--- src/rtl/acc_sequencer_pkg.sv ---
// Shared constants, opcodes and FSM encoding for the accumulator sequencer.
// Default widths come from DATA_WIDTH / OPCODEWORD_ALU_OPCODE_WIDTH macros.
`ifndef DATA_WIDTH
`define DATA_WIDTH 8
`endif
`ifndef OPCODEWORD_ALU_OPCODE_WIDTH
`define OPCODEWORD_ALU_OPCODE_WIDTH 5
`endif

package acc_sequencer_pkg;

  localparam int STATUS_WIDTH = 4;

  localparam logic [1:0] CMD_LOAD = 2'd0;
  localparam logic [1:0] CMD_ALU  = 2'd1;
  localparam logic [1:0] CMD_READ = 2'd2;
  localparam logic [1:0] CMD_NOP  = 2'd3;

  // Common ALU opcode table (subset used here)
  localparam logic [4:0] ALU_OP_LD  = 5'h00;
  localparam logic [4:0] ALU_OP_ADD = 5'h01;

  typedef enum logic [1:0] {
    S_IDLE   = 2'd0,
    S_SETUP  = 2'd1,
    S_STROBE = 2'd2,
    S_RESP   = 2'd3
  } state_t;

endpackage

--- src/rtl/acc_strobe_gen.sv ---
// Negedge-registered WE / ALU_EN strobes so the accumulator's gated clock
// (clk & strobe) never sees an edge-coincident enable change.
module acc_strobe_gen
  import acc_sequencer_pkg::*;
(
  input  logic       clk,
  input  logic       reset,
  input  state_t     i_state,
  input  logic [1:0] i_type,
  output logic       o_we,
  output logic       o_alu_en
);

  logic r_we;
  logic r_alu_en;

  always_ff @(negedge clk or posedge reset) begin
    if (reset) begin
      r_we     <= 1'b0;
      r_alu_en <= 1'b0;
    end else begin
      r_we     <= (i_state == S_STROBE) && (i_type == CMD_LOAD);
      r_alu_en <= (i_state == S_STROBE) && (i_type == CMD_ALU);
    end
  end

  assign o_we     = r_we;
  assign o_alu_en = r_alu_en;

endmodule

--- src/rtl/acc_sequencer.sv ---
// Command sequencer driving accumulator control pins with timed strobes.
// ACC_SEQ_STATUS_LATCH_EN: latch ALU status into rsp_status (else tied 0).
`ifndef DATA_WIDTH
`define DATA_WIDTH 8
`endif
`ifndef OPCODEWORD_ALU_OPCODE_WIDTH
`define OPCODEWORD_ALU_OPCODE_WIDTH 5
`endif

module acc_sequencer
  import acc_sequencer_pkg::*;
#(
  parameter int DATA_WIDTH   = `DATA_WIDTH,
  parameter int OPCODE_WIDTH = `OPCODEWORD_ALU_OPCODE_WIDTH,
  parameter int CNT_WIDTH    = 4
) (
  input  logic                    clk,
  input  logic                    reset,
  input  logic                    cmd_valid,
  output logic                    cmd_ready,
  input  logic [1:0]              cmd_type,
  input  logic [OPCODE_WIDTH-1:0] cmd_opcode,
  input  logic [DATA_WIDTH-1:0]   cmd_operand,
  input  logic [CNT_WIDTH-1:0]    cmd_count,
  output logic                    rsp_valid,
  input  logic                    rsp_ready,
  output logic [DATA_WIDTH-1:0]   rsp_data,
  output logic [STATUS_WIDTH-1:0] rsp_status,
  output logic                    acc_cs,
  output logic                    acc_we,
  output logic                    acc_oe,
  output logic                    acc_alu_en,
  output logic [OPCODE_WIDTH-1:0] acc_alu_opcode,
  output logic [DATA_WIDTH-1:0]   acc_alu_input,
  output logic [DATA_WIDTH-1:0]   acc_bus_data,
  output logic                    acc_bus_drive,
  input  logic [DATA_WIDTH-1:0]   acc_data_out,
  input  logic [STATUS_WIDTH-1:0] acc_status
);

  localparam logic [OPCODE_WIDTH-1:0] OP_LD =
    OPCODE_WIDTH'(ALU_OP_LD);

  state_t r_state;
  state_t w_next;

  logic [1:0]              r_type;
  logic [CNT_WIDTH-1:0]    r_cnt;
  logic                    r_cs_oe;
  logic                    r_bus_drive;
  logic [OPCODE_WIDTH-1:0] r_opcode;
  logic [DATA_WIDTH-1:0]   r_alu_input;
  logic [DATA_WIDTH-1:0]   r_bus_data;
  logic                    r_rsp_valid;
  logic [DATA_WIDTH-1:0]   r_rsp_data;

  logic                    w_cmd_hs;
  logic                    w_rsp_hs;
  logic                    w_last;
  logic [1:0]              w_type;
  logic                    w_busy;
  logic                    w_cs_oe;
  logic                    w_bus_drive;
  logic [OPCODE_WIDTH-1:0] w_opcode;

  assign cmd_ready = (r_state == S_IDLE);
  assign w_cmd_hs  = cmd_valid & cmd_ready;
  assign w_rsp_hs  = r_rsp_valid & rsp_ready;
  assign w_last    = (r_cnt == CNT_WIDTH'(1));

  always_ff @(posedge clk or posedge reset) begin
    if (reset) r_state <= S_IDLE;
    else       r_state <= w_next;
  end

  always_comb begin
    w_next = r_state;
    unique case (r_state)
      S_IDLE: begin
        if (cmd_valid)
          w_next = (cmd_type == CMD_NOP) ? S_RESP : S_SETUP;
      end
      S_SETUP:  w_next = S_STROBE;
      S_STROBE: if (w_last) w_next = S_RESP;
      S_RESP:   if (w_rsp_hs) w_next = S_IDLE;
      default:  w_next = S_IDLE;
    endcase
  end

  // Next values of the posedge control outputs, keyed off the next state
  always_comb begin
    w_type      = (r_state == S_IDLE) ? cmd_type : r_type;
    w_busy      = (w_next == S_SETUP) || (w_next == S_STROBE);
    w_cs_oe     = w_busy && (w_type == CMD_READ);
    w_bus_drive = w_busy && (w_type == CMD_LOAD);
    w_opcode    = OP_LD;
    if (w_busy && (w_type == CMD_ALU))
      w_opcode = (r_state == S_IDLE) ? cmd_opcode : r_opcode;
  end

  always_ff @(posedge clk or posedge reset) begin
    if (reset) begin
      r_type      <= CMD_LOAD;
      r_cnt       <= '0;
      r_cs_oe     <= 1'b0;
      r_bus_drive <= 1'b0;
      r_opcode    <= OP_LD;
      r_alu_input <= '0;
      r_bus_data  <= '0;
    end else begin
      r_cs_oe     <= w_cs_oe;
      r_bus_drive <= w_bus_drive;
      r_opcode    <= w_opcode;
      if (w_cmd_hs) begin
        r_type <= cmd_type;
        r_cnt  <= (cmd_type == CMD_ALU && cmd_count != '0) ?
                  cmd_count : CNT_WIDTH'(1);
        if (cmd_type == CMD_LOAD) r_bus_data  <= cmd_operand;
        if (cmd_type == CMD_ALU)  r_alu_input <= cmd_operand;
      end else if (r_state == S_STROBE) begin
        r_cnt <= r_cnt - 1'b1;
      end
    end
  end

  // Response is captured one cycle into RESP so Q reflects the last strobe
  always_ff @(posedge clk or posedge reset) begin
    if (reset) begin
      r_rsp_valid <= 1'b0;
      r_rsp_data  <= '0;
    end else if (r_state == S_RESP && !r_rsp_valid) begin
      r_rsp_valid <= 1'b1;
      r_rsp_data  <= acc_data_out;
    end else if (w_rsp_hs) begin
      r_rsp_valid <= 1'b0;
    end
  end

`ifdef ACC_SEQ_STATUS_LATCH_EN
  logic [STATUS_WIDTH-1:0] r_status;

  always_ff @(posedge clk or posedge reset) begin
    if (reset)
      r_status <= '0;
    else if (r_state == S_STROBE && r_type == CMD_ALU && w_last)
      r_status <= acc_status;
  end

  assign rsp_status = r_status;
`else
  logic w_unused_status;
  assign w_unused_status = ^acc_status;
  assign rsp_status      = '0;
`endif

  acc_strobe_gen u_strobe (
    .clk      (clk),
    .reset    (reset),
    .i_state  (r_state),
    .i_type   (r_type),
    .o_we     (acc_we),
    .o_alu_en (acc_alu_en)
  );

  assign acc_cs         = r_cs_oe;
  assign acc_oe         = r_cs_oe;
  assign acc_bus_drive  = r_bus_drive;
  assign acc_bus_data   = r_bus_data;
  assign acc_alu_input  = r_alu_input;
  assign acc_alu_opcode = r_opcode;
  assign rsp_valid      = r_rsp_valid;
  assign rsp_data       = r_rsp_data;

endmodule

--- config.mk ---
export PLATFORM = ihp-sg13g2
export DESIGN_NAME = acc_sequencer
export DESIGN_NICKNAME = d
export VERILOG_FILES = /design/src/rtl/acc_sequencer_pkg.sv /design/src/rtl/acc_strobe_gen.sv /design/src/rtl/acc_sequencer.sv
export SDC_FILE = /design/constraint.sdc
export NUM_CORES = 1
export LEC_CHECK = 0
export BUFFER_PORTS_ARGS = -buffer_cell sg13g2_buf_2
export CORE_MARGIN = 20
export CORE_UTILIZATION = 53
export DETAILED_ROUTE_END_ITERATION = 8
export PLACE_DENSITY = 0.88
export SLEW_MARGIN = 5
export SYNTH_ARGS = -nofsm -noshare
export SYNTH_HDL_FRONTEND = slang
export SYNTH_SLANG_ARGS = --single-unit
--- constraint.sdc ---
create_clock -name clk -period 2.7 [get_ports clk]
set_input_delay 0.135 -clock clk [delete_from_list [all_inputs] [get_ports clk]]
set_output_delay 0.135 -clock clk [all_outputs]
set_load 0.005 [all_outputs]
==> flow_metrics.py, run 1 <==
metrics = {
    "global_route": {
        "grt_overflow": 0,
        "grt_use_metal4_pct": 0,
        "grt_busiest_layer": "Metal2",
        "gr-usage-metal3_pct": 10.25,
        "grt_pass1_vias": 1466,
        "track_usage_pct": 6.692,
        "grt_pass1_wl_um": 10070,
        "grt_max_degree": 9,
        "grt_antenna_before_repair": 0,
        "use_metal2_pct": 17.44,
    },
    "critical_path": {
        "end_kind": "register",
        "cp_max_fo": 8,
        "cpPeakStageDelay_ns": 0.24,
        "cp.required_ns": 1.43,
        "crit_family": "simple AND/OR/NAND/NOR gates",
        "critPathKind": "register to register",
        "crit_path_top_delay_cell": "dfrbpq_1",
        "start_kind": "register",
        "crit_chain": "nand2b_1 -> nor3_1",
        "arrival_ns": 0.73,
        "path_buf_inv": 0,
    },
    "clocking": {
        "path_clk_slew_ns": 0.05,
        "cts_hold_buf": 0,
        "cts.sinks": 42,
        "cts_resized": 0,
        "ctsHtreeMaxLevel": 3,
        "numCtsBuffers": 9,
        "clkLatencyLatePin_ns": 0.23,
        "cts_tree": "done",
        "post-cts-setup-buffers": 0,
        "cts_buffer_depth": 2,
        "root_buffer": "buf_4",
    },
    "routing": {
        "ant_nets": 0,
        "dr.pass1.iters": 4,
        "avgRoutedWirePerCell_um": 28.87,
        "drt_iter0_drc": 46,
        "num_vias": 1380,
        "via_per_inst": 6.026,
        "drc": 0,
        "routed_wl_um": 6612,
    },
    "floorplanning": {
        "chipWidth_um": 118.8,
        "core_area_um2": 5915,
        "die_area_um2": 14110,
        "io_pins": 75,
        "start_util_pct": 55.64,
        "dieHeight_um": 118.8,
        "nWellTaps": 0,
        "rows": 20,
    },
    "final_layout": {
        "multi_input_area_um2": 1092,
        "fin_nets": 260,
        "diodes": 0,
        "final_cell_mix": "buf_2, dfrbpq_1, mux2_1",
        "final_layout_size_suffix_gt1_share_pct": 35.37,
        "nFillCells": 269,
        "seq_area_um2": 2058,
        "synthToLayoutAreaGrowth_pct": 22.60,
        "layout_commonest_cell": "buf_2",
    },
    "timing": {
        "tns_ns": 0,
        "drv_fanout": 0,
        "fin_skew_ns": 0.01288,
        "slew_violations": 0,
        "timing.final.ws_setup_ns": 0.7030,
        "tightest_slew_ns": 0.5061,
        "slew_headroom_pct": 79.82,
        "setup_viol": 0,
        "rsz0062_at_grt": "false",
        "hold_violations": 0,
    },
    "placed_design": {
        "post-dp-hpwl_um": 5316,
        "io_buffers": 66,
        "gp_congestion": 0.5552,
        "pre_cts_slack_ns": 0.7368,
    },
    "power": {
        "p_leak_nw": 145.8,
        "ir_drop_mv": 3.899,
        "cellPowerDensity_nw_per_um2": 498.5,
    },
    "run_status": {
        "status": "finished, final reports clean",
    },
    "worst_hold_path": {
        "worstHoldPathType": "input port to register",
    },
    "logic_synthesis": {
        "ys_warn_count": 1,
        "mappedNetlistArea_um2": 3291,
        "ys_types": 30,
        "ys_seq_area_share_pct": 62.52,
        "synth-seq-cells": 42,
        "postSynthAreaPerCell_um2": 22.39,
        "syn_inst": 147,
    },
    "run": {
        "cap_violations": 0,
    },
}
==> cell families after synthesis <==
family,after synthesis,synth area share [%]
other,1,0.2205
XOR/XNOR,1,0.4411
buffers and inverters,15,4.080
flip-flops,42,62.52
multiplexers,26,14.33
AO/OA/AOI/OAI,26,7.875
AND/OR/NAND/NOR,36,10.53
==> area by class of cell <==
cell class | count | area share, %
Sequential cell | 42 | 50.99
Multi-Input combinational cell | 89 | 27.07
Timing Repair Buffer | 72 | 15.92
Clock buffer | 9 | 3.237
Clock inverter | 8 | 1.079
Inverter | 5 | 0.9892
Tie cell | 4 | 0.7194
==> report_power, final <==
| part | internal (mW) | switching (mW) | total [mW] |
|---|---|---|---|
| clock | 0.131 | 0.140 | 0.272 |
| combinational | 0.270 | 0.223 | 0.494 |
| sequential | 1.15 | 0.0939 | 1.25 |
==> registers in the layout, indices dropped and copies added, names as in the netlist, 2 cells and up <==
signal and cells:
r_cnt 4, rsp_data 8, acc_bus_data 8, acc_alu_input 8, r_state 2, acc_alu_opcode 5
r_type 2
==> layer usage <==
layer   vias to the layer above  routed length, µm  part of all wire [%]
Metal2                      651               3628                    55
Metal3                       19               2864                    43
Metal1                      710                  -                     -
Metal4                        0                119                   1.8
Metal5                        -                  0                     0
==> cell usage after synthesis <==
cell type | count | share of area, %
buf_4 | 3 | 1.3
nor3_1 | 4 | 1.1
nand2_1 | 4 | 0.88
nor4_1 | 1 | 0.33
buf_2 | 1 | 0.28
nand4_1 | 3 | 0.99
xnor2_1 | 1 | 0.44
dfrbpq_1 | 42 | 63
nor2_1 | 4 | 0.88
and3_1 | 1 | 0.39
nand2_2 | 1 | 0.33
a21o_1 | 1 | 0.39
or4_2 | 1 | 0.50
and2_1 | 2 | 0.55
nand2b_1 | 5 | 1.4
nor2_2 | 1 | 0.33
a22oi_1 | 8 | 2.6
buf_1 | 5 | 1.1
a21oi_1 | 11 | 3.0
tielo | 1 | 0.22
or2_2 | 1 | 0.33
nand3_1 | 3 | 0.83
or2_1 | 2 | 0.55
a221oi_1 | 1 | 0.44
nand3b_1 | 2 | 0.77
inv_8 | 1 | 0.55
nor2b_2 | 1 | 0.39
inv_1 | 5 | 0.83
mux2_1 | 26 | 14
o21ai_1 | 5 | 1.4
==> per-stage QoR <==
step           area [µm²]  instances  hold WS, ns  power (mW)  util, %
6_report             4035        229       0.1015       2.012    68.22
5_1_grt              4035        229      0.08360       2.110    68.22
4_1_cts              4035        229      0.09591       2.022    68.22
3_5_place_dp         3866        213       0.2954       1.756    65.37
3_3_place_gp         3866        213       0.2930       1.731    65.37
2_1_floorplan        3313        150       0.2493       1.541        -
==> worst min-delay path, cell delays in order <==
cell and delay (ns):
buf_2 0.06, a22oi_1 0.07, a21oi_1 0.03
==> path summary, 6_finish.rpt <==
kind / from / end / slack [ns] / cells past startpoint
hold reg to reg: acc_alu_opcode[0]$_DFFE_PP0P_ / acc_alu_opcode[0]$_DFFE_PP0P_ / 0.31 / 2
hold / removal: cmd_opcode[0] / acc_alu_opcode[0]$_DFFE_PP0P_ / 0.10 / 3
max in group asynchronous: reset / u_strobe.o_alu_en$_DFF_NP0_ / 1.05 / 2
setup reg to reg: r_state[0]$_DFF_PP0_ / u_strobe.o_we$_DFF_NP0_ / 0.70 / 2
min in group asynchronous: reset / r_type[1]$_DFFE_PP0P_ / 0.26 / 2
setup / recovery: r_state[0]$_DFF_PP0_ / u_strobe.o_we$_DFF_NP0_ / 0.70 / 2
(Power assumes the default switching activity.)
==> run 2: changes to the inputs <==
--- a/config.mk
+++ b/config.mk
@@ -6,10 +6,11 @@
 export NUM_CORES = 1
 export LEC_CHECK = 0
 export BUFFER_PORTS_ARGS = -buffer_cell sg13g2_buf_2
+export CORE_ASPECT_RATIO = 0.6
 export CORE_MARGIN = 20
-export CORE_UTILIZATION = 53
+export CORE_UTILIZATION = 45
 export DETAILED_ROUTE_END_ITERATION = 8
-export PLACE_DENSITY = 0.88
+export PLACE_DENSITY = 0.8
 export SLEW_MARGIN = 5
 export SYNTH_ARGS = -nofsm -noshare
 export SYNTH_HDL_FRONTEND = slang
==> constraint.sdc (replaced) <==
create_clock -name clk -period 1.7 [get_ports clk]
set_input_delay 0.085 -clock clk [delete_from_list [all_inputs] [get_ports clk]]
set_output_delay 0.085 -clock clk [all_outputs]
set_load 0.005 [all_outputs]
==> run 2 against run 1 <==
Register-to-register slack lost 0.53 ns. Setup slack lost 0.53 ns. Sequential share of layout area shrank 0.11 points. Hold slack lost 0.065 ns. Sequential power grew 59%. Final cell count grew 0.44%. Count of clock-buffer cells in the layout is the same. Die area grew 13%. Non-clock buffer count grew 1. First-iteration DRC count grew 67%. Power grew 59%. Critical endpoint unchanged.
==> flow_metrics.py, run 2 (same netlist as run 1, synthesis figures left out) <==
metrics = {
    "final_layout": {
        "diodes": 0,
        "final_util_pct": 60.84,
        "synthToLayoutAreaGrowth_pct": 22.88,
        "nFillCells": 335,
        "final_cell_mix": "buf_2, dfrbpq_1, mux2_1",
        "layout_commonest_cell": "buf_2",
        "stdcell_area_um2": 4044,
        "final_layout_size_suffix_gt1_share_pct": 35.65,
        "fin_nets": 261,
    },
    "timing": {
        "fin_skew_ns": 0.01840,
        "rsz0062_at_grt": "false",
        "hold_violations": 0,
        "drv_fanout": 0,
        "slew_violations": 0,
        "slew_headroom_pct": 80.12,
        "tns_ns": 0,
        "tightest_slew_ns": 0.4984,
        "setup_viol": 0,
        "timing.hold.ws_ns": 0.03671,
    },
    "critical_path": {
        "cp_max_fo": 8,
        "crit_path_top_delay_cell": "dfrbpq_1",
        "cpPeakStageDelay_ns": 0.25,
        "end_kind": "register",
        "arrival_ns": 0.76,
        "critPathKind": "register to register",
        "crit_family": "simple AND/OR/NAND/NOR gates",
        "start_kind": "register",
        "crit_chain": "nand2b_1 -> nor3_1",
        "cp.required_ns": 0.93,
        "path_buf_inv": 0,
    },
    "routing": {
        "routed.top_layer": "Metal4",
        "via_per_inst": 5.726,
        "drt_iter0_drc": 77,
        "dr.pass1.iters": 4,
        "drc": 0,
        "routed_wl_um": 6686,
        "avgRoutedWirePerCell_um": 29.07,
        "ant_nets": 0,
        "num_vias": 1317,
        "metal2_length_um": 3188,
        "route.metal3.wl_um": 3443,
        "wl_metal4_um": 54,
    },
    "global_route": {
        "grt_antenna_before_repair": 0,
        "grt_overflow": 0,
        "grt_pass1_wl_um": 10000,
        "track_usage_pct": 5.893,
        "grt_pass1_vias": 1466,
        "grt_max_degree": 9,
    },
    "floorplanning": {
        "nWellTaps": 0,
        "start_util_pct": 49.51,
        "dieHeight_um": 106.2,
        "io_pins": 75,
        "chipWidth_um": 150.4,
        "core_area_um2": 6648,
        "die_area_um2": 15980,
        "rows": 16,
    },
    "run": {
        "cap_violations": 0,
    },
    "run_status": {
        "status": "finished, final reports clean",
    },
    "power": {
        "cellPowerDensity_nw_per_um2": 791.1,
        "power_mw": 3.200,
        "ir_drop_mv": 7.648,
        "p_leak_nw": 189.1,
    },
    "worst_hold_path": {
        "worstHoldPathType": "input port to register",
    },
    "clocking": {
        "cts.sinks": 42,
        "numCtsBuffers": 9,
        "cts_resized": 0,
        "cts_hold_buf": 0,
        "root_buffer": "buf_4",
        "post-cts-setup-buffers": 0,
        "cts_buffer_depth": 2,
        "path_clk_slew_ns": 0.05,
        "ctsHtreeMaxLevel": 3,
        "cts_tree": "done",
        "clkLatencyLatePin_ns": 0.24,
    },
    "placed_design": {
        "place_area_um2": 3876,
        "gp_congestion": 0.5673,
        "io_buffers": 66,
        "post-dp-hpwl_um": 5369,
    },
}
==> run 2: area by class of cell <==
class,instances,area [µm²],share of cell area (%)
Sequential cell,42,2058,50.87
Multi-Input combinational cell,89,1092,27.01
Clock buffer,9,130.6,3.230
Tie cell,4,29.03,0.7178
Inverter,5,41.73,1.032
Timing Repair Buffer,73,649.6,16.06
Clock inverter,8,43.55,1.077
==> run 2: through the flow <==
step                      setup WS, ns  instances
after global routing            0.1123        230
final                           0.1695        230
after detailed placement        0.2211        214
after floorplan                 0.2097        150
after global placement          0.2512        214
after CTS                       0.1813        230
==> run 2: power by group <==
group	internal (mW)	switching, mW
clock	0.209	0.231
combinational	0.430	0.345
sequential	1.83	0.155
total	2.47	0.731
==> run 2: final timing paths <==
check / start / endpoint / slack, ns / cells past startpoint
min in group asynchronous: reset / acc_alu_input[4]$_DFFE_PP0P_ / 0.10 / 2
worst max-delay path: r_state[0]$_DFF_PP0_ / u_strobe.o_we$_DFF_NP0_ / 0.17 / 2
worst min register to register: acc_bus_data[7]$_DFFE_PP0P_ / acc_bus_data[7]$_DFFE_PP0P_ / 0.32 / 1
max in group asynchronous: reset / acc_alu_opcode[2]$_DFFE_PP0P_ / 0.65 / 6
worst max register to register: r_state[0]$_DFF_PP0_ / u_strobe.o_we$_DFF_NP0_ / 0.17 / 2
worst min-delay path: cmd_count[3] / r_cnt[3]$_DFFE_PP0P_ / 0.04 / 3
==> run 2: worst register-to-register path, stage delays in order, from the launching register on <==
cell and delay [ns]:
dfrbpq_1 0.25, nand2b_1 0.17, nor3_1 0.10
==> run 2: layer usage <==
layer	GRT usage [%]	vias up
Metal2	13.63	591
Metal3	10.31	15
Metal1	-	711
Metal4	0	0
Metal5	0	-
